### config.mk
export PLATFORM = asap7
export DESIGN_NAME = mem_port_arbiter
export DESIGN_NICKNAME = d
export VERILOG_FILES = /design/src/rtl/mem_port_arbiter.sv
export SDC_FILE = /design/constraint.sdc
export NUM_CORES = 1
export LEC_CHECK = 0
export ABC_AREA = 1
export BUFFER_PORTS_ARGS = -buffer_cell BUFx2_ASAP7_75t_R
export CAP_MARGIN = 20
export CORE_ASPECT_RATIO = 0.6
export CORE_UTILIZATION = 44
export CORNER = BC
export DETAILED_ROUTE_END_ITERATION = 8
export PLACE_DENSITY = 0.78
export SYNTH_ARGS = -nofsm -noshare
export SYNTH_HDL_FRONTEND = slang
export SYNTH_SLANG_ARGS = --single-unit
### constraint.sdc
# times in ps, capacitances in fF
create_clock -name clk -period 340 [get_ports clk]
set_input_delay 0 -clock clk [delete_from_list [all_inputs] [get_ports clk]]
set_output_delay 0 -clock clk [all_outputs]
set_load 1 [all_outputs]
### src/rtl/mem_port_arbiter.sv
// Arbitrates one single-ported memory between instruction fetch and data port.
// Optional fetch anti-starvation: define MEMARB_ANTISTARVE_EN.
module mem_port_arbiter #(
    parameter int AW           = 32,
    parameter int DW           = 32,
    parameter int STARVE_LIMIT = 4
) (
    input  logic          clk,
    input  logic          reset,
    input  logic          if_req,
    input  logic [AW-1:0] if_addr,
    output logic [DW-1:0] if_rdata,
    output logic          if_ready,
    input  logic          d_req,
    input  logic          d_we,
    input  logic [2:0]    d_size,
    input  logic [AW-1:0] d_addr,
    input  logic [DW-1:0] d_wdata,
    output logic [DW-1:0] d_rdata,
    output logic          d_ready,
    output logic          m_req,
    output logic          m_we,
    output logic [2:0]    m_size,
    output logic [AW-1:0] m_addr,
    output logic [DW-1:0] m_wdata,
    input  logic          m_ack,
    input  logic [DW-1:0] m_rdata,
    output logic          grant_d
);

    typedef enum logic [1:0] {
        IDLE   = 2'd0,
        BUSY_I = 2'd1,
        BUSY_D = 2'd2
    } state_t;

    state_t          state_q;
    logic            m_req_q;
    logic            m_we_q;
    logic [2:0]      m_size_q;
    logic [AW-1:0]   m_addr_q;
    logic [DW-1:0]   m_wdata_q;
    logic            grant_d_q;

    logic force_if;
    logic pick_d;
    logic pick_i;

    assign pick_d = d_req && !force_if;
    assign pick_i = !pick_d && if_req;

`ifdef MEMARB_ANTISTARVE_EN
    localparam int CW = $clog2(STARVE_LIMIT + 1);
    localparam logic [CW-1:0] LIMIT = CW'(STARVE_LIMIT);

    logic [CW-1:0] starve_q;
    logic [CW-1:0] starve_d;

    assign force_if = if_req && (starve_q == LIMIT);

    // Counts data wins over a waiting fetch; saturates at the limit.
    always_comb begin
        starve_d = starve_q;
        if (state_q == IDLE) begin
            if (pick_d) begin
                if (!if_req)
                    starve_d = '0;
                else if (starve_q != LIMIT)
                    starve_d = starve_q + 1'b1;
            end else if (pick_i) begin
                starve_d = '0;
            end
        end
    end

    always_ff @(posedge clk or negedge reset) begin
        if (!reset)
            starve_q <= '0;
        else
            starve_q <= starve_d;
    end
`else
    logic unused_starve_cfg;
    assign unused_starve_cfg = ^STARVE_LIMIT;
    assign force_if = 1'b0;
`endif

    always_ff @(posedge clk or negedge reset) begin
        if (!reset) begin
            state_q   <= IDLE;
            m_req_q   <= 1'b0;
            m_we_q    <= 1'b0;
            m_size_q  <= 3'b000;
            m_addr_q  <= '0;
            m_wdata_q <= '0;
            grant_d_q <= 1'b0;
        end else begin
            unique case (state_q)
                IDLE: begin
                    if (pick_d) begin
                        m_req_q   <= 1'b1;
                        m_we_q    <= d_we;
                        m_size_q  <= d_size;
                        m_addr_q  <= d_addr;
                        m_wdata_q <= d_wdata;
                        grant_d_q <= 1'b1;
                        state_q   <= BUSY_D;
                    end else if (pick_i) begin
                        m_req_q   <= 1'b1;
                        m_we_q    <= 1'b0;
                        m_size_q  <= 3'b010;
                        m_addr_q  <= if_addr;
                        m_wdata_q <= '0;
                        grant_d_q <= 1'b0;
                        state_q   <= BUSY_I;
                    end else begin
                        m_req_q   <= 1'b0;
                    end
                end
                BUSY_I, BUSY_D: begin
                    if (m_ack) begin
                        m_req_q   <= 1'b0;
                        grant_d_q <= 1'b0;
                        state_q   <= IDLE;
                    end
                end
                default: begin
                    m_req_q   <= 1'b0;
                    grant_d_q <= 1'b0;
                    state_q   <= IDLE;
                end
            endcase
        end
    end

    assign m_req    = m_req_q;
    assign m_we     = m_we_q;
    assign m_size   = m_size_q;
    assign m_addr   = m_addr_q;
    assign m_wdata  = m_wdata_q;
    assign grant_d  = grant_d_q;

    assign if_ready = m_ack && (state_q == BUSY_I);
    assign d_ready  = m_ack && (state_q == BUSY_D);
    assign if_rdata = m_rdata;
    assign d_rdata  = m_rdata;

endmodule

==> summary.txt, run 1 <==
First-pass GRT wire length: 2.54 mm
CTS Root Cell: BUFx4
Relative slew slack: 39.2%
Post-CTS resize count: 0
M4 GRT Util: 4.79%
CTS tree: done
Hpwl dp: 1.10 mm
CTS sink cnt: 71
Initial Utilization: 45.6%
Grt peak-use layer: M2
Via count: 6240
Pwr/cell area: 19700 nW/um^2
GR Util M2: 19.8%
Iter 0 DRT Violations: 108
Post-synthesis register bit count: 71
Most frequent cells in the layout: BUFx2 (491), OAI21x1 (171), INVx1 (140)
Share of cells above drive strength 1: 51.2%
CTS Buf Count: 9
Max Fclk: 3680 MHz
Ant diodes: 0
Commonest non-fill, non-tap cell in the layout: BUFx2
Synth unique cells: 18
Tmin final: 272 ps
Area Growth Syn to Fin: 51.7%
Cells after synthesis: 521
Final nets: 1139
1st-pass router iterations: 4
Leakage: 45.8 nW
VDD IR max: 10.6 mV
Hold Buf Count CTS: 155
IO buf count: 176
H-tree depth reported by CTS: 3
Max cap viols: 0
CP arrival: 306 ps
Total GRT Usage: 9.49%
IO Pins: 273
Die height: 11.5 um
Syn. warnings: 1
# DRC: 0
Worst skew pair latency: 46 ps
Via-to-Cell Ratio: 5.80
Clk buf depth: 2
Die area: 205 um^2
Clock skew: 1.47 ps
WS Path Type: flip-flop to flip-flop
Largest net degree at the start of global routing: 59
Worst-path clk slew: 16 ps
Seq/Total Area, Yosys: 40.8%
Grt total ovfl: 0
CP Launch Type: flip-flop
Unrepaired setup endpoints after global routing: false
Final setup viols: 0
M3 Use GR: 18.3%
Crit Path Max Fanout: 50
CP required: 374 ps
Final period util: 80.0%
Setup TNS: 0 ps
Post-Route WL: 1.74 mm
Least-Margin Pin Slew: 195 ps
Final hold vios: 0
Die Width: 17.8 um
Hold Path Class: input pin to primary output
Synth Cell Area: 66.0 um^2
Post-CTS Setup Bufs: 0
Row Count: 34
Post-Syn Area per Cell: 0.127 um^2
Core area: 145 um^2
Routability cong.: 0.538
Status: finished clean
Finished Cell Area: 100 um^2
Nature of the critical path endpoint: flip-flop
Vias in the first global route: 5518
DP Area: 75.5 um^2
Routed Antenna Nets: 0
WL per Instance: 1.62 um
Final Max Slew Viols: 0
[Yosys cell counts]
cell type | number | area (um^2)
AND3x1 | 1 | 0.0875
BUFx12f | 7 | 1.84
BUFx2 | 75 | 5.47
BUFx3 | 1 | 0.0875
BUFx4f | 7 | 0.816
BUFx6f | 5 | 0.729
DFFASRHQNx1 | 71 | 26.9
INVx1 | 140 | 6.12
NAND2x1 | 34 | 2.97
NAND2x2 | 1 | 0.146
NOR2x1 | 2 | 0.175
NOR2x2 | 1 | 0.146
OAI21x1 | 171 | 19.9
OR2x2 | 1 | 0.0875
OR2x6 | 1 | 0.175
OR3x1 | 1 | 0.0875
TIEHIx1 | 1 | 0.0437
XOR2x2 | 1 | 0.160
[final timing paths]
kind	startpoint	end	slack (ps)	cells after the start
worst max-delay path	state_q[0]	m_addr[1]	68	5
worst max register to register	state_q[0]	m_addr[1]	68	5
min in group asynchronous	reset	m_addr[28]	0.4	4
worst min-delay path	m_rdata[18]	d_rdata[18]	0.03	0
worst min register to register	m_req	m_req	39	1
max in group asynchronous	reset	m_addr[22]	302	4
[power breakdown]
part	switching (mW)	total [mW]	internal, mW
Sequential	0.0530	0.572	0.520
Clock	0.117	0.224	0.107
Combinational	0.642	1.17	0.531
[per-layer routing]
layer / up-vias / wire length (um)
M1: 2394 / -
M2: 3212 / 551
M3: 435 / 852
M4: 143 / 220
M5: 56 / 103
M6: 0 / 15
M7: - / 0
[per-stage QoR]
stage,setup slack (ps),hold slack (ps),power [mW],utilization (%),cells
5_1_grt,74.1,0.0347,2.05,69.2,1075
3_3_place_gp,111,0.0300,1.47,52.2,745
2_1_floorplan,194,-16.9,1.34,-,591
4_1_cts,93.1,-34.6,1.83,61.2,916
3_5_place_dp,109,0.0300,1.49,52.2,745
6_report,67.9,0.0299,1.97,69.2,1075
[area by class of cell]
class | instances | area [um^2]
flip-flops and latches | 71 | 26.9
inverters | 140 | 6.12
clock inverters | 4 | 0.335
clock buffers | 12 | 1.40
repair buffers | 495 | 36.3
multi-input cells | 214 | 24.0
well taps | 68 | 1.98
fillers | 690 | 44.6
tie cells | 71 | 3.11
[cell families (layout without fill, tap and decap cells)]
family | after synthesis | in the layout | share of synthesized area (%)
AO/OA/AOI/OAI | 171 | 171 | 30.2
XOR/XNOR | 1 | 1 | 0.243
AND/OR/NAND/NOR | 42 | 42 | 5.88
other | 1 | 71 | 0.0663
flip-flops | 71 | 71 | 40.8
buffers and inverters | 235 | 651 | 22.8
[state kept, by name, indices dropped and copies added (netlist names)]
register  cells
m_size        3
m_req         1
grant_d       1
m_we          1
m_addr       32
state_q       1
m_wdata      32
[worst max-delay path, stage by stage (launching register included)]
cell,delay (ps)
DFFASRHQNx1,60
NAND2x2,55
BUFx6f,35
OAI21x1,18
OAI21x1,9
BUFx2,17
No activity file was read; power rests on OpenSTA's default activity.
==> inputs of run 2 (changes only) <==
Settings changed: CORE_UTILIZATION 44 to 43, PLACE_DENSITY 0.78 to 0.79.
Clock period 340 ps to 250 ps, I/O delays scaled along.
==> summary.txt, run 2 (same netlist as run 1, synthesis figures left out) <==
Status: finished with violations
Failing checks: negative hold slack
Post-Route WL: 1.78 mm (+1.8%)
Ant diodes: 0 (unchanged)
CP Launch Type: flip-flop
Routability cong.: 0.550 (+2.2%)
Post-CTS resize count: 0 (unchanged)
Post-route setup slack: 51.1 ps (-16.8 ps)
# DRC: 0 (unchanged)
Final nets: 1141 (+0.18%)
WS Path Type: flip-flop to flip-flop
Clock skew: 2.11 ps (+0.633 ps)
Worst-path clk slew: 18 ps (about the same)
Fill count: 738 (+7.0%)
CTS Buf Count: 9 (unchanged)
Pre-CTS WS: 75.6 ps (-33.4 ps)
CP arrival: 233 ps (-73 ps)
Pwr/cell area: 26500 nW/um^2 (+35%)
Die Width: 18.0 um (+1.0%)
Die height: 11.6 um (+0.95%)
First-pass GRT wire length: 2.49 mm (-1.8%)
FF-to-FF path depth: 5 (unchanged)
H-tree depth reported by CTS: 3 (unchanged)
Hpwl dp: 1.05 mm (-4.3%)
Least-Margin Pin Slew: 176 ps (-18.1 ps)
CTS sink cnt: 71 (unchanged)
Design Power: 2.65 mW (+35%)
Core area: 151 um^2 (+4.0%)
Register area: 26.9 um^2 (unchanged)
VDD IR max: 10.5 mV (-1.0%)
Die area: 209 um^2 (+2.0%)
Final hold vios: 2 (+2)
Most frequent cells in the layout: BUFx2 (488), OAI21x1 (171), INVx1 (140)
Row Count: 35 (+2.9%)
Critical path endpoint: m_wdata[11]
Grt total ovfl: 0 (unchanged)
Via-to-Cell Ratio: 5.71 (-1.7%)
IO Pins: 273 (unchanged)
Initial Utilization: 43.8% (-1.8 points)
Final setup viols: 0 (unchanged)
Vias in the first global route: 5430 (-1.6%)
CP Launch Point: state_q[0]
Area Growth Syn to Fin: 51.9%
Final hold slack: -1.68 ps (-1.71 ps)
Setup TNS: 0 ps (unchanged)
Clk buf depth: 2 (unchanged)
Unrepaired setup endpoints after global routing: false
Crit Path Max Fanout: 29 (-42%)
Nature of the critical path endpoint: flip-flop
Largest net degree at the start of global routing: 72 (+22%)
Worst r2r src: state_q[0]
WL per Instance: 1.65 um (+1.5%)
CTS Root Cell: BUFx4
Max Fclk: 5030 MHz (+37%)
Commonest non-fill, non-tap cell in the layout: BUFx2
Via count: 6151 (-1.4%)
Tmin final: 199 ps (-73.2 ps)
Share of cells above drive strength 1: 51.3% (about the same)
1st-pass router iterations: 4 (unchanged)
Setup slack on the worst flop-to-flop path: 51 ps (-17 ps)
Critical R2R Capture: m_wdata[11]
IO buf count: 176 (unchanged)
Final Max Slew Viols: 0 (unchanged)
CTS tree: done
Routed Antenna Nets: 0 (unchanged)
Area of the multi-input gates: 24.0 um^2 (unchanged)
CP required: 284 ps (-90 ps)
Hold Path Class: input pin to async pin
Worst skew pair latency: 46 ps (about the same)
Total GRT Usage: 9.15% (-0.34 points)
Relative slew slack: 44.9% (+5.7 points)
Final period util: 79.5% (-0.48 points)
Leakage: 46.0 nW (+0.44%)
Max cap viols: 0 (unchanged)
Iter 0 DRT Violations: 86 (-20%)
-- run 2: changes by cell type in the layout (fill, tap and decap cells not counted), sizes merged --
cell	delta
INV	+1
-- run 2: per-layer routing --
layer / GRT usage, % / wire length [um] / up-vias
M1: - / - / 2397
M2: 19.1 / 564 / 3144
M3: 17.2 / 858 / 410
M4: 4.78 / 216 / 129
M5: 3.01 / 106 / 71
M6: 1.73 / 29 / 0
M7: 0 / 0 / -
-- run 2: worst min-delay path by stage --
stage | end | slack (ps) | from | cells after the start
6_report | m_wdata[30] | -2 | reset | 5
3_3_place_gp | d_rdata[29] | 0.03 | m_rdata[29] | 0
5_1_grt | m_wdata[30] | -0.7 | reset | 5
4_1_cts | m_addr[4] | -35 | if_addr[4] | 3
2_1_floorplan | grant_d | -17 | reset | 0
3_5_place_dp | d_rdata[29] | 0.03 | m_rdata[29] | 0
-- run 2: power by group --
part	total, mW	internal [mW]	leakage (nW)	switching, mW
clock network	0.276	0.116	1.13	0.160
logic	1.60	0.725	36.8	0.876
registers	0.776	0.707	8.08	0.0696
total	2.65	1.55	46.0	1.11
-- run 2: final cells by class --
class                           count  share of cell area, %
Tie cell                           71                   3.10
Tap cell                           70                   2.04
Multi-Input combinational cell    214                   23.9
Timing Repair Buffer              497                   36.5
Clock inverter                      5                  0.407
Clock buffer                       10                   1.09
Inverter                          140                   6.11
Sequential cell                    71                   26.8
-- run 2: metrics by stage --
step                instance area (um^2)  utilization, %  std cells  hold slack (ps)
finish                               100            66.6       1078            -1.68
global route                         100            66.6       1078           -0.659
CTS                                 88.8            59.0        921            -34.9
detailed placement                  76.0            50.5        751           0.0300
global placement                    76.0            50.5        751           0.0300
floorplan                           69.1               -        591            -16.9
-- run 2: critical path, cell delays in order (launching register included) --
cell and delay (ps):
DFFASRHQNx1 59, NAND2x2 22, BUFx3 39, OAI21x1 16
OAI21x1 9, BUFx2 15
-- run 2: repair_timing --
item                                   CTS  global route
setup buffers                            0             0
endpoints found under the hold margin  142           106
hold buffers                           155           157
==> inputs of run 3 (changes only) <==
Settings changed: CORE_UTILIZATION 43 to 44, PLACE_DENSITY 0.79 to 0.78.
Clock period 250 ps to 190 ps, I/O delays scaled along.
==> summary.txt, run 3 (same netlist as run 1, synthesis figures left out) <==
Status: finished clean
Flop pwr share: 29.0% (-0.2 points)
Tmin final: 186 ps (-12.8 ps)
Final period util: 97.9% (+18 points)
Relative slew slack: 68.7% (+24 points)
CTS Root Cell: BUFx4
Post-Route WL: 1.82 mm (+2.4%)
Die height: 11.5 um (-0.94%)
Total GRT Usage: 9.51% (+0.36 points)
Unrepaired setup endpoints after global routing: false
Fill count: 678 (-8.1%)
Hpwl dp: 1.07 mm (+1.5%)
Leakage: 46.5 nW (+1.1%)
Switching portion of total power: 41.6% (-0.090 points)
Area of the multi-input gates: 24.0 um^2 (unchanged)
Max Fclk: 5370 MHz (+6.9%)
WL per Instance: 1.68 um (+2.2%)
Nature of the critical path endpoint: flip-flop
WS Path Type: flip-flop to flip-flop
IO buf count: 176 (unchanged)
Least-Margin Pin Slew: 100 ps (-76.2 ps)
H-tree depth reported by CTS: 3 (unchanged)
Via count: 6289 (+2.2%)
CP bufs+invs: 2 (unchanged)
Iter 0 DRT Violations: 78 (-9.3%)
Share of cells above drive strength 1: 51.5% (+0.19 points)
Clk buf depth: 2 (unchanged)
Final setup viols: 0 (unchanged)
Worst skew pair latency: 46 ps (about the same)
CTS sink cnt: 71 (unchanged)
Hold Path Class: input pin to primary output
Post-Route Utilization: 69.7% (+3.0 points)
Ant diodes: 0 (unchanged)
Initial Utilization: 45.6% (+1.8 points)
Worst-path clk slew: 18 ps (about the same)
Commonest non-fill, non-tap cell in the layout: BUFx2
Setup TNS: 0 ps (unchanged)
IO Pins: 273 (unchanged)
Combinational share of power: 60.1% (-0.2 points)
Die area: 205 um^2 (-1.9%)
Grt total ovfl: 0 (unchanged)
Die Width: 17.8 um (-1.0%)
CP required: 223 ps (-61 ps)
First-pass GRT wire length: 2.56 mm (+2.6%)
CP arrival: 219 ps (-14 ps)
Clock skew: 2.89 ps (+0.783 ps)
Final nets: 1145 (+0.35%)
Clock Power Share: 10.9% (+0.5 points)
Pwr/cell area: 35000 nW/um^2 (+32%)
Most frequent cells in the layout: BUFx2 (490), OAI21x1 (171), INVx1 (140)
CP Launch Type: flip-flop
Crit path top cell by count: OAI21x1
Final hold slack: 0.0241 ps (+1.71 ps)
Final hold vios: 0 (-2)
Area Growth Syn to Fin: 52.7%
Row Count: 34 (-2.9%)
CTS tree: done
Routed Antenna Nets: 0 (unchanged)
CP delay by family, top: flip-flops
Routability cong.: 0.559 (+1.6%)
Via-to-Cell Ratio: 5.82 (+2.1%)
Final Max Slew Viols: 0 (unchanged)
VDD IR max: 14.2 mV (+35%)
Largest net degree at the start of global routing: 42 (-42%)
Crit Path Max Fanout: 36 (+24%)
Core area: 145 um^2 (-3.8%)
Slowest CP cell: DFFASRHQNx1
Critical path, cell by cell: NAND2x2, BUFx6f, OAI21x1, OAI21x1, BUFx2
Vias in the first global route: 5449 (+0.35%)
CTS Buf Count: 9 (unchanged)
Switching Power: 1.47 mW (+33%)
Max cap viols: 0 (unchanged)
Pint: 2.06 mW (+33%)
# DRC: 0 (unchanged)
1st-pass router iterations: 4 (unchanged)
Register area: 26.9 um^2 (unchanged)
CP max stage delay: 60 ps (about the same)
## run 3: changes by cell type in the layout (fill, tap and decap cells not counted)
cell,before,now
BUFx6f,4,7
BUFx3,5,4
INVx3,3,1
BUFx2,488,490
BUFx8,1,2
INVx4,1,2
## run 3: cell type report
class | count | area share, %
timing repair buffer | 501 | 36.8
sequential | 71 | 26.7
multi-input combinational | 214 | 23.8
inverter | 140 | 6.07
tie | 71 | 3.08
tap | 68 | 1.97
clock buffer | 11 | 1.26
clock inverter | 4 | 0.347
## run 3: power by group through the flow
stage	Sequential, mW	Combinational (mW)	Clock [mW]
after global placement	1.03	1.62	0
after floorplan	1.02	1.37	0
after detailed placement	1.04	1.65	0
final	1.02	2.12	0.383
after global routing	1.04	2.22	0.403
after CTS	1.02	1.86	0.389
## run 3: path summary, 6_finish.rpt
check,slack (ps),startpoint,cells after the start,to
min reg2reg,39,m_req,1,m_req
max in group asynchronous,149,reset,5,m_addr[26]
max,4,state_q[0],5,m_addr[30]
min in group asynchronous,3,reset,5,m_wdata[3]
max reg2reg,4,state_q[0],5,m_addr[30]
min,0.02,m_rdata[27],0,d_rdata[27]
## run 3: routing by layer
| layer | share of wire, % | GRT usage, % | wire length [um] | vias up |
|---|---|---|---|---|
| M1 | - | - | - | 2405 |
| M3 | 50 | 17.5 | 902 | 433 |
| M6 | 0.88 | 1.00 | 16 | 0 |
| M4 | 12 | 4.29 | 219 | 147 |
| M2 | 31 | 21.3 | 571 | 3245 |
| M7 | 0 | 0 | 0 | - |
| M5 | 5.8 | 3.28 | 106 | 59 |
## run 3: per-stage QoR
stage / instances / total power, mW / cell area (um^2) / worst slack [ps]
global route: 1080 / 3.66 / 101 / 3.06
detailed placement: 751 / 2.68 / 76.3 / 29.8
CTS: 921 / 3.28 / 89.2 / 14.1
floorplan: 591 / 2.39 / 69.1 / 43.5
global placement: 751 / 2.66 / 76.3 / 33.0
finish: 1080 / 3.53 / 101 / 3.93
## run 3: what timing repair did
action,in CTS,in global routing
hold buffers,155,159
resized for setup,0,0
setup endpoints to repair,0,0
setup buffers,0,0
hold endpoints to repair,93,34
